===== src/rtl/tdm_demux21.sv =====
// rtl/tdm_demux21.sv - 2:1 TDM demultiplexer with frame-sync lock, pair output, sync errors and frame count
module tdm_demux21 #(
  parameter int W  = 8,
  parameter int CW = 16
) (
  input  logic          clk,
  input  logic          rst,
  input  logic [W-1:0]  din,
  input  logic          din_valid,
  input  logic          frame_sync,
  output logic [W-1:0]  z0,
  output logic [W-1:0]  z1,
  output logic          pair_valid,
  output logic          sel,
  output logic          locked,
  output logic          sync_err,
  output logic [CW-1:0] frame_cnt
);

  typedef enum logic [1:0] {
    HUNT = 2'd0,
    EXP0 = 2'd1,
    EXP1 = 2'd2
  } state_t;

  state_t       state;
  logic [W-1:0] hold0;

  localparam logic [CW-1:0] CNT_ONE = {{(CW-1){1'b0}}, 1'b1};

  // Frame FSM: captures slot 0, emits the aligned pair on slot 1, flags protocol violations.
  // Pulses default low every cycle; idle cycles leave every other register untouched.
  always_ff @(posedge clk) begin
    if (rst) begin
      state      <= HUNT;
      hold0      <= '0;
      z0         <= '0;
      z1         <= '0;
      pair_valid <= 1'b0;
      sync_err   <= 1'b0;
      frame_cnt  <= '0;
    end else begin
      pair_valid <= 1'b0;
      sync_err   <= 1'b0;
      if (din_valid) begin
        case (state)
          HUNT: begin
            if (frame_sync) begin
              hold0 <= din;
              state <= EXP1;
            end
          end
          EXP0: begin
            if (frame_sync) begin
              hold0 <= din;
              state <= EXP1;
            end else begin
              sync_err <= 1'b1;
              state    <= HUNT;
            end
          end
          EXP1: begin
            if (frame_sync) begin
              // Early sync: the pending slot-0 word is stale, restart the frame on this word.
              sync_err <= 1'b1;
              hold0    <= din;
            end else begin
              z0         <= hold0;
              z1         <= din;
              pair_valid <= 1'b1;
              frame_cnt  <= frame_cnt + CNT_ONE;
              state      <= EXP0;
            end
          end
          default: state <= HUNT;
        endcase
      end
    end
  end

  // Status flags are pure decodes of the state register.
  always_comb begin
    sel    = (state == EXP1);
    locked = (state != HUNT);
  end

endmodule


===== config.mk =====
export PLATFORM = ihp-sg13g2
export DESIGN_NAME = tdm_demux21
export DESIGN_NICKNAME = d
export VERILOG_FILES = /design/src/rtl/tdm_demux21.sv
export SDC_FILE = /design/constraint.sdc
export NUM_CORES = 1
export LEC_CHECK = 0
export BUFFER_PORTS_ARGS = -buffer_cell sg13g2_buf_4
export CAP_MARGIN = 5
export CORE_MARGIN = 22
export CORE_UTILIZATION = 54
export DETAILED_ROUTE_END_ITERATION = 6
export PLACE_DENSITY = 0.83
export SETUP_SLACK_MARGIN = 0.3
export SLEW_MARGIN = 5
export SYNTH_ARGS = -nofsm -noshare
export SYNTH_HDL_FRONTEND = slang
export SYNTH_SLANG_ARGS = --single-unit

===== constraint.sdc =====
create_clock -name clk -period 1.4 [get_ports clk]
set_clock_uncertainty 0.15 [all_clocks]
set_input_delay 0.07 -clock clk [delete_from_list [all_inputs] [get_ports clk]]
set_output_delay 0.07 -clock clk [all_outputs]
set_load 0.03 [all_outputs]

===== ihp-sg13g2_excerpts/config.mk =====
# Excerpt of ihp-sg13g2/config.mk
# A value set with ?= is a default, which the design's own settings replace.
export DONT_USE_CELLS += \
sg13g2_lgcp_1 \
sg13g2_sighold \
sg13g2_slgcp_1 \
sg13g2_dfrbp_2
export IO_PLACER_V ?= Metal2
export IO_PLACER_H ?= Metal3
export MIN_ROUTING_LAYER    ?= Metal2
export MAX_ROUTING_LAYER    ?= Metal5

===== ihp-sg13g2_excerpts/tech.lef =====
# Excerpt of ihp-sg13g2/lef/sg13g2_tech.lef
LAYER Metal2
  TYPE ROUTING ;
  DIRECTION VERTICAL ;
  PITCH 0.48 ;
  WIDTH 0.20 ;
END Metal2
LAYER Metal3
  TYPE ROUTING ;
  DIRECTION HORIZONTAL ;
  PITCH 0.42 ;
  WIDTH 0.20 ;
END Metal3
LAYER Metal4
  TYPE ROUTING ;
  DIRECTION VERTICAL ;
  PITCH 0.48 ;
  WIDTH 0.20 ;
END Metal4
LAYER Metal5
  TYPE ROUTING ;
  DIRECTION HORIZONTAL ;
  PITCH 0.42 ;
  WIDTH 0.20 ;
END Metal5
# Excerpt of ihp-sg13g2/lef/sg13g2_stdcell.lef
SITE CoreSite
  CLASS CORE ;
  SIZE 0.48 BY 3.78 ;
END CoreSite

===== ihp-sg13g2_excerpts/setRC.tcl =====
# Excerpt of ihp-sg13g2/setRC.tcl
# kohm/um and pF/um, for estimates until the routed wires are extracted.
set_layer_rc -layer Metal2 -resistance 2.53519E-03 -capacitance 1.69121E-04
set_layer_rc -layer Metal3 -resistance 1.54329E-03 -capacitance 1.82832E-04
set_layer_rc -layer Metal4 -resistance 6.31424E-04 -capacitance 1.66454E-04
set_layer_rc -layer Metal5 -resistance 6.84051E-04 -capacitance 8.57431E-05
set_wire_rc -signal -resistance 2.07259E-03 -capacitance 1.73072E-04
set_wire_rc -clock -resistance 2.48603E-03 -capacitance 1.44812E-04

===== ihp-sg13g2_excerpts/cells.lib =====
/* Excerpt of the cell library that the flow read, with its values unchanged. It holds, for a
   selection of cell families, the type with the most total area after synthesis of the first run.
   It also covers part of the worst setup path after synthesis of the first run. Delay tables are
   given for some arcs of that path, cut to the rows and columns near its slews and loads. Of an
   arc's conditions, only those that set its delay on the path are kept. Further tables are
   examples, with their first few index points only. Other cells, attributes and tables are omitted.
   */
/* ihp-sg13g2/lib/sg13g2_stdcell_typ_1p20V_25C.lib */
library (sg13g2_stdcell_typ_1p20V_25C) {
  delay_model : table_lookup;
  capacitive_load_unit (1,pf);
  leakage_power_unit : "1pW";
  time_unit : "1ns";
  voltage_unit : "1V";
  nom_temperature : 25;
  nom_voltage : 1.2;
  operating_conditions (sg13g2_stdcell_typ_1p20V_25C) {
    process : 1;
    temperature : 25;
    voltage : 1.2;
  }
  power_lut_template (POWER_7x7ds1) {
    variable_1 : input_transition_time;
    variable_2 : total_output_net_capacitance;
  }
  lu_table_template (TIMING_DELAY_7x7ds1) {
    variable_1 : input_net_transition;
    variable_2 : total_output_net_capacitance;
  }
  power_lut_template (passive_POWER_7x1ds1) {
    variable_1 : input_transition_time;
  }
  cell (sg13g2_a21oi_1) {
    area : 9.072;
    cell_leakage_power : 114.477;
    pin (Y) {
      direction : "output";
      function : "!((A1*A2)+B1)";
    }
    pin (A1) {
      direction : "input";
      capacitance : 0.00301392;
    }
    pin (A2) {
      direction : "input";
      capacitance : 0.00304949;
    }
    pin (B1) {
      direction : "input";
      capacitance : 0.00287829;
    }
  }
  cell (sg13g2_and4_1) {
    area : 14.5152;
    pin (X) {
      direction : "output";
      function : "(A*B*C*D)";
      timing () {
        related_pin : "C";
        timing_sense : positive_unate;
        timing_type : combinational;
        cell_rise (TIMING_DELAY_7x7ds1) {
          index_1 ("0.0966, 0.174, 0.3294, 0.6408");
          index_2 ("0.001, 0.0234");
          values ( \
            "0.163985, 0.247489", \
            "0.185561, 0.270213", \
            "0.219531, 0.307341", \
            "0.270197, 0.363509" \
          );
        }
      }
    }
    pin (A) {
      direction : "input";
      capacitance : 0.00236977;
    }
    pin (B) {
      direction : "input";
      capacitance : 0.00249579;
    }
    pin (C) {
      direction : "input";
      capacitance : 0.00249119;
    }
    pin (D) {
      direction : "input";
      capacitance : 0.00249915;
    }
  }
  cell (sg13g2_buf_1) {
    area : 7.2576;
    cell_leakage_power : 110.317;
    pin (X) {
      direction : "output";
      function : "A";
    }
    pin (A) {
      direction : "input";
      capacitance : 0.00226339;
    }
  }
  cell (sg13g2_dfrbpq_1) {
    area : 48.9888;
    cell_leakage_power : 510.516;
    pin (Q) {
      direction : "output";
      function : "IQ";
      timing () {
        related_pin : "CLK";
        timing_sense : non_unate;
        timing_type : rising_edge;
        cell_rise (TIMING_DELAY_7x7ds1) {
          index_1 ("0.0186, 0.0966");
          index_2 ("0.0234, 0.039, 0.0648, 0.108");
          values ( \
            "0.221556, 0.264872, 0.336742, 0.456284", \
            "0.259702, 0.303134, 0.374646, 0.494267" \
          );
        }
      }
    }
    pin (CLK) {
      direction : "input";
      capacitance : 0.00276968;
      internal_power () {
        rise_power (passive_POWER_7x1ds1) {
          index_1 ("0.0186, 0.0966");
          values ( \
            "0.0110468, 0.0106605" \
          );
        }
      }
    }
    pin (D) {
      direction : "input";
      capacitance : 0.00141962;
    }
    pin (RESET_B) {
      direction : "input";
      capacitance : 0.00508666;
    }
    ff (IQ,IQN) {
      clear : "RESET_B'";
      clocked_on : "CLK";
      next_state : "D";
    }
  }
  cell (sg13g2_mux2_1) {
    area : 18.144;
    pin (X) {
      direction : "output";
      function : "(!S*A0)+(S*A1)";
      timing () {
        related_pin : "S";
        timing_sense : negative_unate;
        timing_type : combinational;
        when : "(A0 * !A1)";
        cell_fall (TIMING_DELAY_7x7ds1) {
          index_1 ("0.0186, 0.0966");
          index_2 ("0.001, 0.0234");
          values ( \
            "0.138607, 0.204684", \
            "0.171992, 0.237997" \
          );
        }
      }
    }
    pin (A0) {
      direction : "input";
      capacitance : 0.00278055;
    }
    pin (A1) {
      direction : "input";
      capacitance : 0.00288461;
    }
    pin (S) {
      direction : "input";
      capacitance : 0.00505031;
    }
  }
  cell (sg13g2_nand2_1) {
    area : 7.2576;
    cell_leakage_power : 81.2456;
    pin (Y) {
      direction : "output";
      function : "!(A*B)";
      internal_power () {
        related_pin : "B";
        rise_power (POWER_7x7ds1) {
          index_1 ("0.0186, 0.0966");
          index_2 ("0.001, 0.0234, 0.039");
          values ( \
            "0.00191815, 0.00206323, 0.00203896", \
            "0.00176814, 0.00192937, 0.00193448" \
          );
        }
      }
    }
    pin (A) {
      direction : "input";
      capacitance : 0.00288593;
    }
    pin (B) {
      direction : "input";
      capacitance : 0.00297812;
    }
  }
  cell (sg13g2_nand4_1) {
    area : 10.8864;
    pin (Y) {
      direction : "output";
      function : "!(A*B*C*D)";
      timing () {
        related_pin : "C";
        timing_sense : negative_unate;
        timing_type : combinational;
        cell_fall (TIMING_DELAY_7x7ds1) {
          index_1 ("0.0186, 0.0966");
          index_2 ("0.001, 0.0234, 0.039");
          values ( \
            "0.0791897, 0.257114, 0.379621", \
            "0.10484, 0.287102, 0.410026" \
          );
        }
      }
    }
    pin (A) {
      direction : "input";
      capacitance : 0.00287103;
    }
    pin (B) {
      direction : "input";
      capacitance : 0.00301034;
    }
    pin (C) {
      direction : "input";
      capacitance : 0.00302907;
    }
    pin (D) {
      direction : "input";
      capacitance : 0.00299934;
    }
  }
  cell (sg13g2_nor3_2) {
    area : 16.3296;
    pin (Y) {
      direction : "output";
      function : "!(A+B+C)";
      timing () {
        related_pin : "A";
        timing_sense : negative_unate;
        timing_type : combinational;
        cell_rise (TIMING_DELAY_7x7ds1) {
          index_1 ("0.0966, 0.174, 0.3294, 0.6408");
          index_2 ("0.001, 0.0468");
          values ( \
            "0.0948904, 0.301871", \
            "0.109775, 0.323608", \
            "0.128533, 0.362803", \
            "0.149125, 0.428172" \
          );
        }
      }
    }
    pin (A) {
      direction : "input";
      capacitance : 0.00575969;
    }
    pin (B) {
      direction : "input";
      capacitance : 0.0057518;
    }
    pin (C) {
      direction : "input";
      capacitance : 0.00557185;
    }
  }
  cell (sg13g2_or3_1) {
    area : 12.7008;
    cell_leakage_power : 121.923;
    pin (X) {
      direction : "output";
      function : "(A+B+C)";
    }
    pin (A) {
      direction : "input";
      capacitance : 0.00259423;
    }
    pin (B) {
      direction : "input";
      capacitance : 0.00252763;
    }
    pin (C) {
      direction : "input";
      capacitance : 0.00240308;
    }
  }
}

* Use of the excerpt's cells after synthesis of the first run
** Cells by type
- dfrbpq_1 :: number 44, area of all instances 2155.5 µm²
- nand2_1 :: number 54, area of all instances 391.9 µm²
- a21oi_1 :: number 34, area of all instances 308.4 µm²
- or3_1 :: number 7, area of all instances 88.9 µm²
- buf_1 :: number 10, area of all instances 72.6 µm²
- nand4_1 :: number 6, area of all instances 65.3 µm²
- and4_1 :: number 2, area of all instances 29.0 µm²
- mux2_1 :: number 1, area of all instances 18.1 µm²
- nor3_2 :: number 1, area of all instances 16.3 µm²
- types not in the excerpt (16) :: number 51, area of all instances 495.3 µm²
- all cells :: number 210, area of all instances 3641.5 µm²

* Cell delays on the worst setup path before layout of the first run
OpenSTA, ideal clock, no wires.
** Launch
- Kind :: reg2reg
- Clock arrival at the launching flip-flop :: 0.0000 ns
** Arcs
- dfrbpq_1 :: pins CLK to Q, transitions rise to rise, input transition 0.0000 ns, output load 0.0412 pF, arc delay 0.2620 ns
- and4_1 :: pins C to X, transitions rise to rise, input transition 0.1746 ns, output load 0.0125 pF, arc delay 0.2292 ns
- nand4_1 :: pins C to Y, transitions rise to fall, input transition 0.0776 ns, output load 0.0224 pF, arc delay 0.2719 ns
- nor3_2 :: pins A to Y, transitions fall to rise, input transition 0.2769 ns, output load 0.0051 pF, arc delay 0.1425 ns
- mux2_1 :: pins S to X, transitions rise to fall, input transition 0.0881 ns, output load 0.0014 pF, arc delay 0.1696 ns
** At the end point
- Arrival time :: 1.0752 ns
- Required time :: 1.1282 ns
- Path slack :: 0.0529 ns

==> summary.txt, run 1 <==
Route
  – WL final: 8320 µm
  – Wire length per cell: 23.5 µm
  – Drt first pass iters: 4
  – Drt drc: 0
  – DRT Metal2 WL: 4720 µm
  – DR WL Metal3: 3160 µm
  – DR vias/cell: around 5.4
  – Drt first-iter violations: 152
  – Metal4 wire len: approximately 430 µm
  – Post-DRT Antenna Nets: 0
  – Vias: about 1900

Place
  – Placed Area: 0.00469 mm²
  – IO Port Bufs: 47
  – Post-detail-place hpwl: between 5000 and 6000 µm
  – Placer Congestion: 0.518

Floorplanning
  – Die area: ~0.016 mm²
  – Starting Density: 0.562
  – Die height: 126 µm
  – # IOs: 48
  – Die X: 126 µm
  – # Taps: 0
  – Row cnt: 21
  – Core box area: 0.00648 mm²

Clock tree
  – Clock buffer count from CTS: 9
  – Max H-tree Level: 3
  – CTS root buf: buf_4
  – Clock tree sinks: 44
  – CTS tree: built
  – Deepest clock path buffer count: 2
  – Clock transition at the registers of the reported paths: 0.05 ns
  – Worst-Skew Late Latency: 0.23 ns

Run
  – Number of max-cap violations: 0

Synthesis
  – Sequential area share after synthesis: 0.592
  – Synth cell types: 25
  – Syn_area_per_cell: 17.3 µm²
  – Ys flop type: dfrbpq_1
  – Post-Synthesis Cell Area: 0.00364 mm²
  – Top-area cell type share of the netlist area: 0.592
  – Largest cells by area after synthesis: dfrbpq_1 (59%), nand2_1 (11%), a21oi_1 (8.5%)
  – Most frequent cell after synthesis: nand2_1
  – Flops & latches, synth: 44
  – Synth cell count leaders: nand2_1 (54), dfrbpq_1 (44), a21oi_1 (34)
  – Synthesized instance count: 210
  – Cell taking the most area after synthesis: dfrbpq_1
  – Ys Warns: 1

STA
  – Max-slew headroom: 0.937
  – Fmax: between 800 and 900 MHz
  – Least-Margin Pin Slew: 0.159 ns
  – Fin crit period: 1.20 ns
  – RSZ-0062 raised after global routing: true
  – Max-fanout violation count: 0
  – Slew Limit Fails: 0
  – Tcrit/Tclk final: 0.855
  – Fin. Hold Viols: 0
  – TNS Setup: 0 ns
  – Final setup viols: 0

Setup path
  – Crit path max-delay cell type: dfrbpq_2
  – Worst path cell trace: nor2b_2 -> buf_8 -> nand3_1 -> buf_4 -> o21ai_1 -> a21oi_2
  – R2R depth: 6
  – Reg-to-reg slack, setup: roughly 0.20 ns
  – WP data required: 1.36 ns
  – Crit Path Category: register to register
  – CP Capture Type: register
  – Critical Path AT: between 1 and 1.5 ns
  – RR Startpoint: state[1]
  – CP max stage delay: 0.20 ns
  – CP Max Fanout: 6
  – FF-to-FF End: frame_cnt[9]
  – Setup crit start: state[1]
  – Critical Path Start Type: register
  – CP endpoint: frame_cnt[9]

Status
  – Status: finished, final reports clean

Power
  – Maximum vdd ir drop: 3.46 mV
  – Power Density: 443 mW/mm²
  – P_leak: 106 nW

Cells and area
  – Share of layout cells above drive strength 1: 0.316
  – Finished layout cell area: 0.00550 mm²
  – Number of diodes: 0
  – Final net count: 362
  – Synth-to-layout area growth: 51.0%

GRT
  – Gr ovfl total: 0
  – Initial antenna violation count: 0
  – Global-route wire length before repair: 11900 µm
  – Largest net degree at the start of global routing: 9
  – Vias in the first global route: about 1800
  – Overall Global Routing Usage: 0.0684

Min path
  – Hold Path Class: primary input to register
## area by class of cell
| type | count | area [µm²] |
|---|---|---|
| clock inverters | 4 | 21.8 |
| multi-input cells | 151 | 1510 |
| flip-flops and latches | 44 | 2180 |
| tie cells | 44 | 319 |
| fillers | 242 | 978 |
| inverters | 2 | 10.9 |
| clock buffers | 11 | 145 |
| repair buffers | 98 | 1320 |
## what timing repair did
| action | 4_1_cts | 5_1_grt |
|---|---|---|
| endpoints found under the setup margin | 30 | 40 |
| setup buffers | 11 | 11 |
| hold endpoints to repair | 25 | 0 |
| gates resized for setup | 14 | 39 |
| hold buffers | 11 | 0 |
| pin swaps | 5 | 19 |
| gates cloned | 0 | 0 |
## per-layer routing
metal | GRT usage | up-vias
Metal5 | 0 | -
Metal4 | 0 | 2
Metal3 | 0.0931 | 74
Metal2 | 0.194 | 850
Metal1 | - | 986
## cells by family (layout without fill, tap and decap cells)
family / Yosys count / count (layout) / share of synthesized area
AO/OA/AOI/OAI: 42 / 42 / 0.105
XOR/XNOR: 7 / 7 / 0.0279
multiplexers: 1 / 1 / 0.00498
flip-flops: 44 / 44 / 0.592
other: 1 / 44 / 0.00199
AND/OR/NAND/NOR: 101 / 101 / 0.239
buffers and inverters: 14 / 115 / 0.0294
## state kept, by name, summed over array words and instances, names as in the netlist
signal and count:
z1 8, z0 8, hold0 8, frame_cnt 16, sync_err 1, pair_valid 1
state 2
## metrics by stage
| step | power, mW | std cells | util | hold slack (ns) | setup slack (ns) |
|---|---|---|---|---|---|
| 2_1_floorplan | 1.81 | 253 | - | 0.0258 | 0.164 |
| 3_3_place_gp | 1.85 | 306 | 0.724 | 0.0947 | 0.210 |
| 3_5_place_dp | 1.85 | 306 | 0.724 | 0.0966 | 0.129 |
| 4_1_cts | 2.41 | 343 | 0.800 | -0.00676 | 0.241 |
| 5_1_grt | 2.50 | 354 | 0.849 | 0.0141 | 0.164 |
| 6_report | 2.43 | 354 | 0.849 | 0.0251 | 0.203 |
## layout by cell type (no fill, tap or decap), drive strengths merged
cell,instances
nor2b,3
and4,2
xnor2,2
or3,7
nand4,6
and3,2
or2,2
nand2,54
nand3,8
buf,98
nor2,10
tiehi,44
nor3,2
inv,6
mux2,1
dfrbpq,44
dlygate4sd3,11
and2,5
a22oi,1
a21oi,34
xor2,5
o21ai,7
## worst min path at each step
stage,startpoint,end,depth (start not counted)
2_1_floorplan,din[0],hold0[0],2
3_3_place_gp,din[1],hold0[1],3
3_5_place_dp,din[4],z1[4],3
4_1_cts,frame_sync,state[0],4
5_1_grt,frame_sync,hold0[2],4
6_report,frame_sync,hold0[2],4
## critical path: cells and delay by family, from the launching register on
| family | cells | cell delay, ns |
|---|---|---|
| buf+inv | 2 | 0.24 |
| flops | 1 | 0.20 |
| simple gates | 2 | 0.28 |
| compound gates | 2 | 0.22 |
## power breakdown
group	internal (mW)	switching, mW
clock network	0.261	0.287
logic	0.0787	0.0814
registers	1.72	0.00637
Power figures use the tool's default switching activity.
==> inputs of run 2 (changes only) <==
CAP_MARGIN = not set   (was 5)
CORE_MARGIN = not set   (was 22)
==> run 2 against run 1 <==
- non-clock buffer count shrank 6
- hold slack gained 0.0086 ns
- via count shrank 2.0%
- final cell count shrank 1.4%
- sequential cell count is the same
- fmax grew 1.8%
- routed wire length shrank 6.4%
- sequential power is essentially flat
- count of clock-buffer cells in the layout grew 1
- register-to-register slack gained 0.02 ns
- critical path type unchanged
==> summary.txt, run 2 (synthesis results as in run 1) <==
Floorplanning
  – Die area: 0.0137 mm² (-14%)
  – Core box area: 0.00648 mm² (unchanged)
  – Starting Density: 0.562 (unchanged)
  – Die height: 117 µm (-7.1%)
  – Die X: 117 µm (-7.1%)
  – Row cnt: 21 (unchanged)
  – # Taps: 0 (unchanged)
  – # IOs: 48 (unchanged)

STA
  – Tcrit/Tclk final: 0.840 (-0.0153)
  – TNS Setup: 0 ns (unchanged)
  – Final setup viols: 0 (unchanged)
  – Fin. Hold Viols: 0 (unchanged)
  – Max-fanout violation count: 0 (unchanged)
  – RSZ-0062 raised after global routing: true
  – Max-slew headroom: 0.918 (-0.0187)
  – Slew Limit Fails: 0 (unchanged)
  – Fin crit period: 1.18 ns (-0.0215 ns)
  – Least-Margin Pin Slew: 0.205 ns (+0.0469 ns)
  – Fmax: 851 MHz (+1.8%)

Route
  – Drt first-iter violations: 117 (-23%)
  – Wire length per cell: 22.3 µm (-5.0%)
  – DR vias/cell: 5.37 (-0.64%)
  – Vias: 1873 (-2.0%)
  – Post-DRT Antenna Nets: 0 (unchanged)
  – Drt first pass iters: 4 (unchanged)
  – WL final: 7790 µm (-6.4%)
  – Drt drc: 0 (unchanged)

Setup path
  – RR Startpoint: frame_cnt[2]
  – WP data required: 1.36 ns (about the same)
  – FF-to-FF End: frame_cnt[13]
  – CP Capture Type: register
  – Reg-to-reg slack, setup: 0.22 ns (+0.02 ns)
  – Crit Path Category: register to register
  – CP Max Fanout: 5 (-1)
  – R2R depth: 6 (unchanged)
  – Critical Path Start Type: register
  – Critical Path AT: 1.14 ns (-0.02 ns)

Power
  – Power Density: 441 mW/mm² (-0.29%)
  – Maximum vdd ir drop: 5.75 mV (+66%)
  – PnR Total Power: 2.44 mW (+0.33%)
  – P_leak: 111 nW (+4.8%)

Min path
  – Hold endpoint: hold0[7]
  – Hold path start: din_valid
  – Hold path cells: 4 (unchanged)
  – Hold Path Class: primary input to register

Clock tree
  – Clock buffer count from CTS: 9 (unchanged)
  – Clock transition at the registers of the reported paths: 0.05 ns (about the same)
  – CTS tree: built
  – Deepest clock path buffer count: 2 (unchanged)
  – Max H-tree Level: 3 (unchanged)
  – CTS root buf: buf_4
  – Worst-Skew Late Latency: 0.23 ns (about the same)
  – Clock tree sinks: 44 (unchanged)

GRT
  – Vias in the first global route: 1818 (-0.66%)
  – Global-route wire length before repair: 11800 µm (-0.97%)
  – Overall Global Routing Usage: 0.0769 (+0.00856)
  – Largest net degree at the start of global routing: 9 (unchanged)
  – Gr ovfl total: 0 (unchanged)
  – Initial antenna violation count: 0 (unchanged)

Cells and area
  – Share of layout cells above drive strength 1: 0.350 (+0.0332)
  – Most flops, register: frame_cnt
  – Synth-to-layout area growth: 52.0%
  – Final net count: 356 (-1.7%)
  – Fill cells: 208 (-14%)
  – Number of diodes: 0 (unchanged)
  – Most frequent cells in the layout: buf_4 (58), tiehi (44), nand2_1 (38)
  – Max reg flops: 16 (unchanged)
  – Non-filler cells, final: 349 (-1.4%)
  – Commonest non-fill, non-tap cell in the layout: buf_4

Status
  – Status: finished, final reports clean

Run
  – Number of max-cap violations: 0 (unchanged)

Place
  – Post-detail-place hpwl: 5040 µm (-6.4%)
  – IO Port Bufs: 47 (unchanged)
  – Placed cells: 303 (-0.98%)
  – Placer Congestion: 0.496 (-4.3%)
==> run 2: cell types whose count changed in the layout (fill, tap and decap cells not counted), sizes merged <==
cell  delta
buf      -5
==> run 2: power by group <==
group | total [mW] | switching, mW | internal [mW]
registers | 1.73 | 0.00679 | 1.72
clock network | 0.555 | 0.286 | 0.269
logic | 0.161 | 0.0819 | 0.0795
total | 2.44 | 0.375 | 2.07
==> run 2: layout make-up <==
cell class              instances  area (µm²)  area share
tie cells                      44         319      0.0577
flip-flops and latches         44        2170       0.393
multi-input cells             151        1530       0.277
repair buffers                 92        1320       0.239
clock buffers                  12         152      0.0275
inverters                       2        10.9     0.00197
clock inverters                 4        21.8     0.00393
==> run 2: through the flow <==
stage | instance area, µm² | hold slack (ns) | utilization | setup WS, ns
final | 5530 | 0.0337 | 0.854 | 0.224
after global routing | 5530 | 0.0305 | 0.854 | 0.133
after CTS | 5170 | -0.00685 | 0.798 | 0.237
after global placement | 4680 | 0.0705 | 0.723 | 0.209
after detailed placement | 4680 | 0.0714 | 0.723 | 0.150
after floorplan | 3980 | 0.0258 | - | 0.164
==> run 2: repair_timing <==
item / CTS / global route
hold buffers: 11 / 0
pin swaps: 5 / 23
resized for setup: 10 / 48
endpoints found under the hold margin: 21 / 0
setup endpoints to repair: 28 / 41
cloned: 0 / 0
setup buffers: 8 / 11
==> run 2: critical path, cell delays in order (launching register included) <==
cell and delay [ns]:
dfrbpq_2 0.21, and4_2 0.22, nand4_1 0.11, buf_2 0.13
buf_4 0.08, o21ai_1 0.09, a21oi_1 0.08
==> run 2: layer usage <==
layer	up-vias	wire (µm)	GRT usage
Metal1	978	-	-
Metal2	845	4520	0.225
Metal3	50	3000	0.100
Metal4	0	269	0
Metal5	-	0	0
==> run 2: worst max path at each step <==
stage                     slack, ns  cells after the start             to         start
after floorplan                0.16                      4  frame_cnt[15]  frame_cnt[2]
after global placement         0.21                      5   frame_cnt[9]      state[1]
after detailed placement       0.15                      5  frame_cnt[10]      state[1]
after CTS                      0.24                      5  frame_cnt[15]  frame_cnt[3]
after global routing           0.13                      6  frame_cnt[13]  frame_cnt[2]
final                          0.22                      6  frame_cnt[13]  frame_cnt[2]
